--- config.mk ---
export PLATFORM = ihp-sg13g2
export DESIGN_NAME = mont_const_gen
export DESIGN_NICKNAME = d
export VERILOG_FILES = /design/src/rtl/mont_const_gen.sv
export SDC_FILE = /design/constraint.sdc
export NUM_CORES = 1
export LEC_CHECK = 0
export BUFFER_PORTS_ARGS = -buffer_cell sg13g2_buf_4
export CORE_ASPECT_RATIO = 0.75
export CORE_UTILIZATION = 45
export CTS_CLUSTER_DIAMETER = 150
export DETAILED_ROUTE_END_ITERATION = 16
export GPL_ROUTABILITY_DRIVEN = 0
export PLACE_DENSITY = 0.76
export SLEW_MARGIN = 15
export SYNTH_ARGS = -nofsm -noshare
export SYNTH_HDL_FRONTEND = slang
export SYNTH_SLANG_ARGS = --single-unit
export TNS_END_PERCENT = 1
--- constraint.sdc ---
create_clock -name clk -period 2.74 [get_ports clk]
set_input_delay 0.137 -clock clk [delete_from_list [all_inputs] [get_ports clk]]
set_output_delay 0.137 -clock clk [all_outputs]
set_load 0.005 [all_outputs]
--- src/rtl/mont_const_gen.sv ---
// Montgomery constant generator: computes R mod q and R^2 mod q, where R = 2^(8*(i+1)),
// by repeated modular doubling of x = 1 (shift plus one conditional subtract per cycle).
module mont_const_gen (
  input  logic        clk,
  input  logic        reset,
  input  logic        start,
  input  logic [31:0] q,
  input  logic [1:0]  i,
  output logic        busy,
  output logic        done,
  output logic        err,
  output logic [31:0] r_mod,
  output logic [31:0] r2_mod
);

  typedef enum logic [1:0] {
    IDLE,
    RUN,
    FIN
  } state_t;

  state_t      state, state_nxt;
  logic [31:0] q_reg, q_nxt;
  logic [31:0] x, x_nxt;
  logic [6:0]  cnt, cnt_nxt;
  logic [6:0]  n_len, n_nxt;
  logic        rej_pend, rej_pend_nxt;
  logic        busy_nxt, done_nxt, err_nxt;
  logic [31:0] r_nxt, r2_nxt;

  logic        q_valid;
  logic [2:0]  i_inc;
  logic [6:0]  n_req;
  logic [32:0] dbl;
  logic [31:0] diff;
  logic [31:0] x_red;
  logic        dbl_ge;

  // Only moduli accepted by the reducer's low-digit shortcut are allowed.
  assign q_valid = (q[7:0] == 8'h01) && (q > 32'd1);
  assign i_inc   = {1'b0, i} + 3'd1;
  assign n_req   = {1'b0, i_inc, 3'b000};

  // Since x < q, the doubled value is below 2q, so one subtract restores x < q and
  // the difference always fits in 32 bits.
  assign dbl    = {x, 1'b0};
  assign dbl_ge = (dbl >= {1'b0, q_reg});
  assign diff   = dbl[31:0] - q_reg;
  assign x_red  = dbl_ge ? diff : dbl[31:0];

  always_ff @(posedge clk or negedge reset) begin
    if (!reset) begin
      state    <= IDLE;
      q_reg    <= '0;
      x        <= '0;
      cnt      <= '0;
      n_len    <= '0;
      rej_pend <= 1'b0;
      busy     <= 1'b0;
      done     <= 1'b0;
      err      <= 1'b0;
      r_mod    <= '0;
      r2_mod   <= '0;
    end else begin
      state    <= state_nxt;
      q_reg    <= q_nxt;
      x        <= x_nxt;
      cnt      <= cnt_nxt;
      n_len    <= n_nxt;
      rej_pend <= rej_pend_nxt;
      busy     <= busy_nxt;
      done     <= done_nxt;
      err      <= err_nxt;
      r_mod    <= r_nxt;
      r2_mod   <= r2_nxt;
    end
  end

  // A rejected modulus passes through FIN twice: once to raise done/err, once to drop done.
  always_comb begin
    state_nxt    = state;
    q_nxt        = q_reg;
    x_nxt        = x;
    cnt_nxt      = cnt;
    n_nxt        = n_len;
    rej_pend_nxt = rej_pend;
    busy_nxt     = busy;
    done_nxt     = 1'b0;
    err_nxt      = err;
    r_nxt        = r_mod;
    r2_nxt       = r2_mod;

    unique case (state)
      IDLE: begin
        if (start) begin
          r_nxt   = '0;
          r2_nxt  = '0;
          err_nxt = 1'b0;
          if (q_valid) begin
            state_nxt = RUN;
            q_nxt     = q;
            n_nxt     = n_req;
            x_nxt     = 32'd1;
            cnt_nxt   = '0;
            busy_nxt  = 1'b1;
          end else begin
            state_nxt    = FIN;
            rej_pend_nxt = 1'b1;
          end
        end
      end

      RUN: begin
        x_nxt   = x_red;
        cnt_nxt = cnt + 7'd1;
        if (cnt == (n_len - 7'd1)) begin
          r_nxt = x_red;
        end
        if (cnt == ({n_len[5:0], 1'b0} - 7'd1)) begin
          r2_nxt    = x_red;
          busy_nxt  = 1'b0;
          done_nxt  = 1'b1;
          state_nxt = FIN;
        end
      end

      FIN: begin
        if (rej_pend) begin
          rej_pend_nxt = 1'b0;
          done_nxt     = 1'b1;
          err_nxt      = 1'b1;
        end else begin
          state_nxt = IDLE;
        end
      end

      default: begin
        state_nxt = IDLE;
      end
    endcase
  end

endmodule

==> results of run 1 <==
-- per-layer routing --
metal   track usage (%)  vias up  wire (um)
Metal5                0        -         84
Metal4           0.2342        7       1422
Metal3            16.38      233      17520
Metal2            22.30     3865      18060
Metal1                -     4142          -
-- critical path, cell delays in order, from the launching register on --
cell	delay, ns
dfrbpq_1	0.26
xor2_1	0.12
or4_1	0.25
or4_1	0.25
nor2_2	0.10
a221oi_1	0.17
nor3_2	0.30
nor4_2	0.16
nor3_2	0.23
o21ai_1	0.11
o21ai_1	0.14
mux2_1	0.26
mux2_1	0.13
-- Yosys cell counts --
library cell,count
buf_16,1
nand2_2,1
and4_1,5
xnor2_1,45
mux2_2,1
nand4_1,17
and2_1,14
a221oi_1,16
nor2_2,1
mux4_1,1
or2_1,11
a21oi_1,44
xor2_1,32
buf_8,2
o21ai_1,100
nor3_1,17
or4_1,4
nand2_1,102
a21o_2,1
mux2_1,52
nand2b_1,39
a22oi_1,16
dfrbpq_1,144
nor2_1,83
nor2b_2,1
nand2b_2,1
nor4_2,4
and3_1,5
nand3_1,51
a21o_1,28
or3_1,9
nor4_1,37
nor3_2,3
nor2b_1,28
buf_2,22
nand3b_1,4
buf_1,63
inv_1,47
buf_4,13
-- cells by family (layout without fill, tap and decap cells) --
logic type,count (synthesis),in the layout,share of synthesized area [%]
simple gates,437,437,23.98
compound gates,205,205,12.72
buf+inv,148,342,7.290
flops,144,144,43.08
xor+xnor,77,77,6.825
mux,54,54,6.116
-- worst max-delay path by stage --
stage,depth (start not counted),from,endpoint
final,12,q_reg[14],r2_mod[29]
after global routing,12,q_reg[14],r_mod[29]
after CTS,13,q_reg[14],r_mod[26]
after detailed placement,13,q_reg[14],r_mod[26]
after global placement,13,q_reg[14],r_mod[26]
after floorplan,14,q_reg[14],r_mod[29]
-- metrics by stage --
step	cells	setup TNS, ns
after global placement	1166	0
after floorplan	1065	0
after global routing	1259	-0.06362
final	1259	0
after CTS	1257	0
after detailed placement	1166	0
-- power groups by stage --
stage / combinational [mW] / sequential (mW) / clock [mW]
after floorplan: 0.957 / 3.08 / 0
after global placement: 1.20 / 3.15 / 0
after detailed placement: 1.21 / 3.16 / 0
after CTS: 1.25 / 3.14 / 2.55
after global routing: 1.38 / 3.16 / 2.65
final: 1.27 / 3.14 / 2.53
-- timing repair --
item,in CTS,in global routing
hold buffers,26,0
resized for setup,0,4
endpoints found under the hold margin,27,0
setup buffers,0,2
setup endpoints to repair,0,22
-- final cells by class --
cell class	count	area share, %
clock buffers	49	7.626
multi-input cells	773	41.32
flip-flops and latches	144	35.76
inverters	47	1.297
clock inverters	16	0.4415
repair buffers	230	13.55
==> flow_summary_export.csv, run 1 <==
group,metric,value,unit
status,status,"complete, but fails checks",
status,violations,"fanout limit",
hold_path,hold_path.class,"in -> async",
finish,layout.nets,1282,
power_and_ir_drop,powerDensity,351.8,mW/mm^2
power_and_ir_drop,vdd_ir_drop_max,10580,uV
clocking,path_clk_slew,0.03,ns
detailed_routing,post_drt_wl_per_cell,29.46,um
synthesis,synth_largest_area_cell,"dfrbpq_1",
clocking,cts_buffers,49,
finish,drive_gt1_share,14.14,%
clocking,cts_tree,"done",
finish,final_core_util,55.20,%
synthesis,yosys-top-cells-area,"dfrbpq_1, mux2_1, o21ai_1",
grt,grt_pass1_wl,56760,um
finish,final_cell_mix,"dfrbpq_1, buf_4, nand2_1",
sta,clock.fmax,382.7,MHz
setup_path,cp-end-kind,"flip-flop",
grt,antenna_found_initial,0,
setup_path,critPathMaxFanout,8,
grt,grt_overflow,0,
synthesis,synth_top_area_share,43.08,%
clocking,cts_buffer_depth,3,
power_and_ir_drop,power.leakage,1150,nW
clocking,htree_levels,5,
power_and_ir_drop,power.total,6.940,mW
clocking,clkLatencyLatePin,0.37,ns
clocking,cts.sinks,144,
sta,hold_violations,0,
sta,period_needed,2.613,ns
detailed_routing,vias,8247,
sta,tightest_slew,0.5581,ns
sta,finalCritPeriodShare,95.36,%
detailed_routing,drcViolationCount,0,
placement,port-buffer-count,103,
setup_path,rrSetupSlack,0.13,ns
power_and_ir_drop,combPwrFrac,18.4,%
synthesis,avgSynthCellArea,15.38,sq um
synthesis,ys_ff_latch,144,
grt,grt_pass1_vias,8405,
power_and_ir_drop,switching_share,23.42,%
detailed_routing,drt_iter0_drc,500,
finish,num_antenna_cells,0,
grt,grt_usage,9.569,%
sta,report.final.slew_viol_count,0,
die,n_tap_cell,0,
placement,hpwl,28630,um
finish,multi_input_area,0.008150,sq mm
power_and_ir_drop,p_int,5.313,mW
sta,rsz0062_at_grt,"true",
sta,setup_viol,0,
placement,pre_cts_slack,0.1801,ns
synthesis,synthCells,1065,
power_and_ir_drop,p_clk_share,36.4,%
setup_path,r2r_cells,12,
sta,fin_skew,0.007187,ns
synthesis,seq_area_frac_synth,43.08,%
synthesis,synth_warnings,1,
detailed_routing,route.final.wire_length,37090,um
setup_path,cp.arrival,2.87,ns
sta,slew_headroom,77.74,%
grt,grt_max_degree,17,
die,boundaryPins,104,
sta,hold_slack,0.1227,ns
synthesis,netlist_area,0.01638,sq mm
setup_path,timing.rr.start,"q_reg[14]",
finish,n_fill_cell,1916,
die,die_h,200.2,um
die,num_rows,43,
synthesis,ys_types,39,
finish,final_common_cell,"dfrbpq_1",
detailed_routing,ant_nets,0,
die,start_util,45.83,%
detailed_routing,first_pass_iters,5,
setup_path,timing.rr.end,"r2_mod[29]",
placement,placed_cell_area,0.01767,sq mm
finish,area_delta_synth_final,20.44,%
synthesis,synth_nets,1102,
setup_path,crit_required,2.99,ns
die,design.die.area,0.05111,sq mm
setup_path,startpoint_type,"flip-flop",
clocking,root_buffer,"buf_8",
sta,finalWorstSetupSlack,0.1271,ns
job,cap_violations,0,
power_and_ir_drop,p_sw,1.625,mW
finish,register_area,0.007054,sq mm
die,core,0.03573,sq mm
setup_path,critPathKind,"reg -> reg",
sta,drv_fanout,1,
die,die_w,255.3,um
power_and_ir_drop,pwr-share-seq,45.2,%
detailed_routing,avgViaCountPerCell,6.550,
finish,final_area,0.01972,sq mm
No activity file was read; power rests on OpenSTA's default activity.
==> run 2, diff against run 1 <==
--- a/config.mk
+++ b/config.mk
@@ -11,7 +11,7 @@
 export CTS_CLUSTER_DIAMETER = 150
 export DETAILED_ROUTE_END_ITERATION = 16
 export GPL_ROUTABILITY_DRIVEN = 0
-export PLACE_DENSITY = 0.76
+export PLACE_DENSITY = 0.78
 export SLEW_MARGIN = 15
 export SYNTH_ARGS = -nofsm -noshare
 export SYNTH_HDL_FRONTEND = slang
==> constraint.sdc (replaced) <==
create_clock -name clk -period 2.3 [get_ports clk]
set_input_delay 0.115 -clock clk [delete_from_list [all_inputs] [get_ports clk]]
set_output_delay 0.115 -clock clk [all_outputs]
set_load 0.005 [all_outputs]
==> flow_summary_export.csv, run 2 (synthesis gave the netlist of run 1 again) <==
group,metric,value,unit
clocking,clkLatencyLatePin,0.37,ns
finish,n_fill_cell,1879,
die,core,0.03573,sq mm
clocking,htree_levels,5,
sta,clock.fmax,414.4,MHz
detailed_routing,ant_nets,0,
finish,layout.cells.non_filler,1365,
clocking,path_clk_slew,0.03,ns
status,status,"complete, but fails checks",
die,num_rows,43,
setup_path,crit_required,2.55,ns
sta,setup_viol,22,
setup_path,slowest_stage,"mux2_2",
clocking,cts_buffers,49,
clocking,cts_buffer_depth,3,
clocking,cts_tree,"done",
detailed_routing,route.final.wire_length,38760,um
grt,grt_usage,9.976,%
hold_path,hold_path.class,"in -> reg",
detailed_routing,first_pass_iters,5,
clocking,root_buffer,"buf_8",
detailed_routing,avgViaCountPerCell,6.336,
status,violations,"fanout limit, setup timing",
placement,port-buffer-count,103,
power_and_ir_drop,powerDensity,407.1,mW/mm^2
detailed_routing,drt_iter0_drc,574,
sta,report.final.slew_viol_count,0,
die,start_util,45.83,%
setup_path,critPathMaxStageDelay,0.23,ns
sta,fin_skew,0.01217,ns
grt,grt_pass1_wl,59620,um
sta,tightest_slew,0.7046,ns
sta,slew_headroom,71.90,%
clocking,cts.sinks,144,
sta,finalWorstSetupSlack,-0.1133,ns
power_and_ir_drop,power.total,8.464,mW
grt,antenna_found_initial,0,
finish,num_antenna_cells,0,
grt,grt_max_degree,17,
placement,pre_cts_slack,-0.05677,ns
grt,grt_overflow,0,
detailed_routing,vias,8649,
setup_path,startpoint_type,"flip-flop",
sta,finalCritPeriodShare,104.9,%
die,design.die.area,0.05111,sq mm
setup_path,critPathKind,"reg -> reg",
power_and_ir_drop,vdd_ir_drop_max,5498,uV
setup_path,crit_chain,"nand2_1, nand4_1, buf_2, a22oi_1, buf_8, a21o_2, a221oi_1, nor3_2, buf_2, nor4_2, buf_1, nor3_2, buf_1, and3_1, o21ai_1, mux2_2, mux2_1",
sta,hold_slack,0.07757,ns
sta,period_needed,2.413,ns
sta,drv_fanout,1,
finish,layout.nets,1388,
setup_path,cp-end-kind,"flip-flop",
die,n_tap_cell,0,
placement,dpl.cell_count,1255,
finish,drive_gt1_share,17.07,%
sta,final.setup.tns,-1.022,ns
placement,hpwl,30080,um
sta,hold_violations,0,
sta,rsz0062_at_grt,"true",
finish,area_delta_synth_final,26.97,%
die,die_w,255.3,um
finish,final_cell_mix,"buf_1, dfrbpq_1, buf_4",
setup_path,cp.arrival,2.66,ns
power_and_ir_drop,power.leakage,1090,nW
detailed_routing,drcViolationCount,0,
detailed_routing,post_drt_wl_per_cell,28.40,um
grt,grt_pass1_vias,8836,
die,die_h,200.2,um
die,boundaryPins,104,
setup_path,critPathMaxFanout,5,
job,cap_violations,0,
finish,final_common_cell,"buf_1",
==> run 2: path summary, 6_finish.rpt <==
path	depth (start not counted)	slack, ns	end	startpoint
setup / recovery	17	-0.11	r_mod[26]	q_reg[1]
hold / removal	4	0.08	rej_pend	start
setup reg to reg	17	-0.11	r_mod[26]	q_reg[1]
hold reg to reg	2	0.29	r_mod[24]	r_mod[24]
max in group asynchronous	5	1.25	r2_mod[19]	reset
min in group asynchronous	2	0.33	err	reset
==> run 2: area by class of cell <==
class | instances | area (sq um) | share of cell area [%]
inverters | 47 | 255.8 | 1.230
clock buffers | 49 | 1504 | 7.234
repair buffers | 336 | 3611 | 17.36
clock inverters | 16 | 87.09 | 0.4188
flip-flops and latches | 144 | 7063 | 33.97
multi-input cells | 773 | 8272 | 39.78
==> run 2: stage by stage <==
stage | instance area, sq um | utilization, %
finish | 20790 | 58.19
global route | 20790 | 58.19
CTS | 20550 | 57.52
detailed placement | 18460 | 51.65
global placement | 18460 | 51.65
floorplan | 16380 | -
==> run 2: power breakdown <==
part | internal, mW | switching, mW
sequential | 3.59 | 0.113
clock | 2.08 | 0.924
combinational | 0.776 | 0.975
==> run 2: repair_timing <==
item	CTS	global route
hold buffers	27	0
pin swaps	10	22
setup buffers	3	15
hold endpoints to repair	30	0
setup endpoints to repair	56	95
resized for setup	9	27
==> run 2: critical path: cells and delay by family (launching register included) <==
kind | cells | cell delay, ns
AOI/OAI and AO/OA | 4 | 0.61
DFF | 1 | 0.22
and+or+nand+nor | 6 | 0.60
buffers and inverters | 5 | 0.54
muxes | 2 | 0.34
==> run 2: metal layers <==
layer / global-route usage [%] / wire [um]
Metal2: 23.87 / 19620
Metal4: 0.3209 / 1538
Metal3: 16.54 / 17540
Metal5: 0 / 67
==> run 3, diff against run 2 <==
--- a/config.mk
+++ b/config.mk
@@ -6,7 +6,6 @@
 export NUM_CORES = 1
 export LEC_CHECK = 0
 export BUFFER_PORTS_ARGS = -buffer_cell sg13g2_buf_4
-export CORE_ASPECT_RATIO = 0.75
 export CORE_UTILIZATION = 45
 export CTS_CLUSTER_DIAMETER = 150
 export DETAILED_ROUTE_END_ITERATION = 16
==> flow_summary_export.csv, run 3 (synthesis gave the netlist of run 1 again) <==
group,metric,value,unit
status,status,"complete, but fails checks",
status,violations,"fanout limit, setup timing",
sta,clock.fmax,422.4,MHz
detailed_routing,route.final.wire_length,37720,um
placement,pre_cts_slack,-0.1285,ns
clocking,cts_tree,"done",
grt,grt_max_degree,17,
detailed_routing,post_drt_wl_per_cell,27.41,um
sta,finalWorstSetupSlack,-0.06759,ns
die,design.die.area,0.05097,sq mm
placement,port-buffer-count,103,
placement,hpwl,29260,um
clocking,cts_buffers,49,
setup_path,crit_chain,"xor2_1, or4_1, or4_1, nor2_2, a221oi_1, nor3_2, buf_2, nor4_2, nor3_2, buf_1, nand3_1, a21o_2, o21ai_1, nand3_1",
finish,layout.nets,1399,
grt,metal4_usage,0.1805,%
detailed_routing,vias,8802,
die,start_util,45.59,%
detailed_routing,avgViaCountPerCell,6.397,
clocking,path_clk_slew,0.03,ns
sta,fin_skew,0.009341,ns
sta,hold_slack,0.08196,ns
sta,tightest_slew,0.4394,ns
sta,report.final.slew_viol_count,0,
clocking,clkLatencyLatePin,0.37,ns
die,num_rows,50,
grt,antenna_found_initial,0,
setup_path,startpoint_type,"flip-flop",
detailed_routing,drt_iter0_drc,503,
sta,final.setup.tns,-0.3449,ns
setup_path,cp-end-kind,"flip-flop",
power_and_ir_drop,vdd_ir_drop_max,8279,uV
clocking,cts.sinks,144,
clocking,htree_levels,5,
power_and_ir_drop,power.total,8.453,mW
placement,dpl.cell_count,1268,
grt,grt_usage,9.636,%
power_and_ir_drop,powerDensity,401.1,mW/mm^2
clocking,cts_buffer_depth,3,
die,boundaryPins,104,
sta,setup_viol,9,
die,n_tap_cell,0,
setup_path,crit_required,2.54,ns
sta,rsz0062_at_grt,"true",
grt,top_usage_layer,"Metal2",
sta,finalCritPeriodShare,102.9,%
power_and_ir_drop,power.leakage,1091,nW
die,die_w,225.8,um
setup_path,slowest_stage,"or4_1",
sta,hold_violations,0,
finish,num_antenna_cells,0,
hold_path,hold_path.class,"in -> reg",
finish,final_area,0.02107,sq mm
placement,placed_cell_area,0.01854,sq mm
die,die_h,225.8,um
setup_path,critPathMaxFanout,6,
finish,drive_gt1_share,18.68,%
sta,period_needed,2.368,ns
finish,final_core_util,58.66,%
finish,final_cell_mix,"buf_1, dfrbpq_1, buf_4",
detailed_routing,drcViolationCount,0,
setup_path,critPathMaxStageDelay,0.26,ns
grt,grt_pass1_wl,57920,um
clocking,root_buffer,"buf_8",
setup_path,critPathKind,"reg -> reg",
grt,metal3_usage,15.58,%
finish,final_common_cell,"buf_1",
grt,metal2_usage,23.62,%
setup_path,cp.arrival,2.61,ns
finish,area_delta_synth_final,28.68,%
die,core,0.03593,sq mm
finish,layout.cells.non_filler,1376,
sta,slew_headroom,82.48,%
grt,grt_overflow,0,
job,cap_violations,0,
grt,grt_pass1_vias,8781,
sta,drv_fanout,1,
detailed_routing,ant_nets,0,
detailed_routing,first_pass_iters,5,
-- run 3: cell types whose count changed in the layout (fill, tap and decap cells not counted), moves of 7 or more --
cell	change
nor2_1	-13
buf_2	-7
buf_1	+12
nor2_2	+13
-- run 3: what timing repair did --
item | CTS | global route
setup endpoints to repair | 83 | 95
endpoints found under the hold margin | 27 | 0
setup buffers | 4 | 14
resized for setup | 16 | 49
hold buffers | 26 | 0
pin swaps | 9 | 46
-- run 3: worst paths after layout --
kind                                  from    endpoint  slack (ns)  cells past startpoint
worst min register to register  r2_mod[13]  r2_mod[13]        0.28                      2
worst max register to register   q_reg[12]       x[27]       -0.07                     14
worst min-delay path                 start         err        0.08                      4
max in group asynchronous            reset   r2_mod[7]        1.62                      4
min in group asynchronous            reset      cnt[0]        0.11                      2
worst max-delay path             q_reg[12]       x[27]       -0.07                     14
-- run 3: power breakdown --
group | total, mW | internal, mW | switching, mW
Combinational | 1.75 | 0.776 | 0.973
Sequential | 3.70 | 3.59 | 0.109
Clock | 3.00 | 2.08 | 0.919
-- run 3: layer usage --
layer / part of all wire [%] / wire length, um
Metal5: 0.17 / 65
Metal2: 50 / 19030
Metal4: 5.1 / 1922
Metal3: 44 / 16700
-- run 3: cell type report --
| class | instances | area (sq um) |
|---|---|---|
| fill | 1854 | 14850 |
| multi-input combinational | 773 | 8399 |
| sequential | 144 | 7056 |
| timing repair buffer | 347 | 3769 |
| clock buffer | 49 | 1504 |
| inverter | 47 | 259.5 |
| clock inverter | 16 | 87.09 |
-- run 3: critical path: cells and delay by family, from the launching register on --
family	cells	cell delay, ns
buf+inv	2	0.29
compound gates	3	0.40
flops	1	0.18
simple gates	8	1.25
xor+xnor	1	0.12
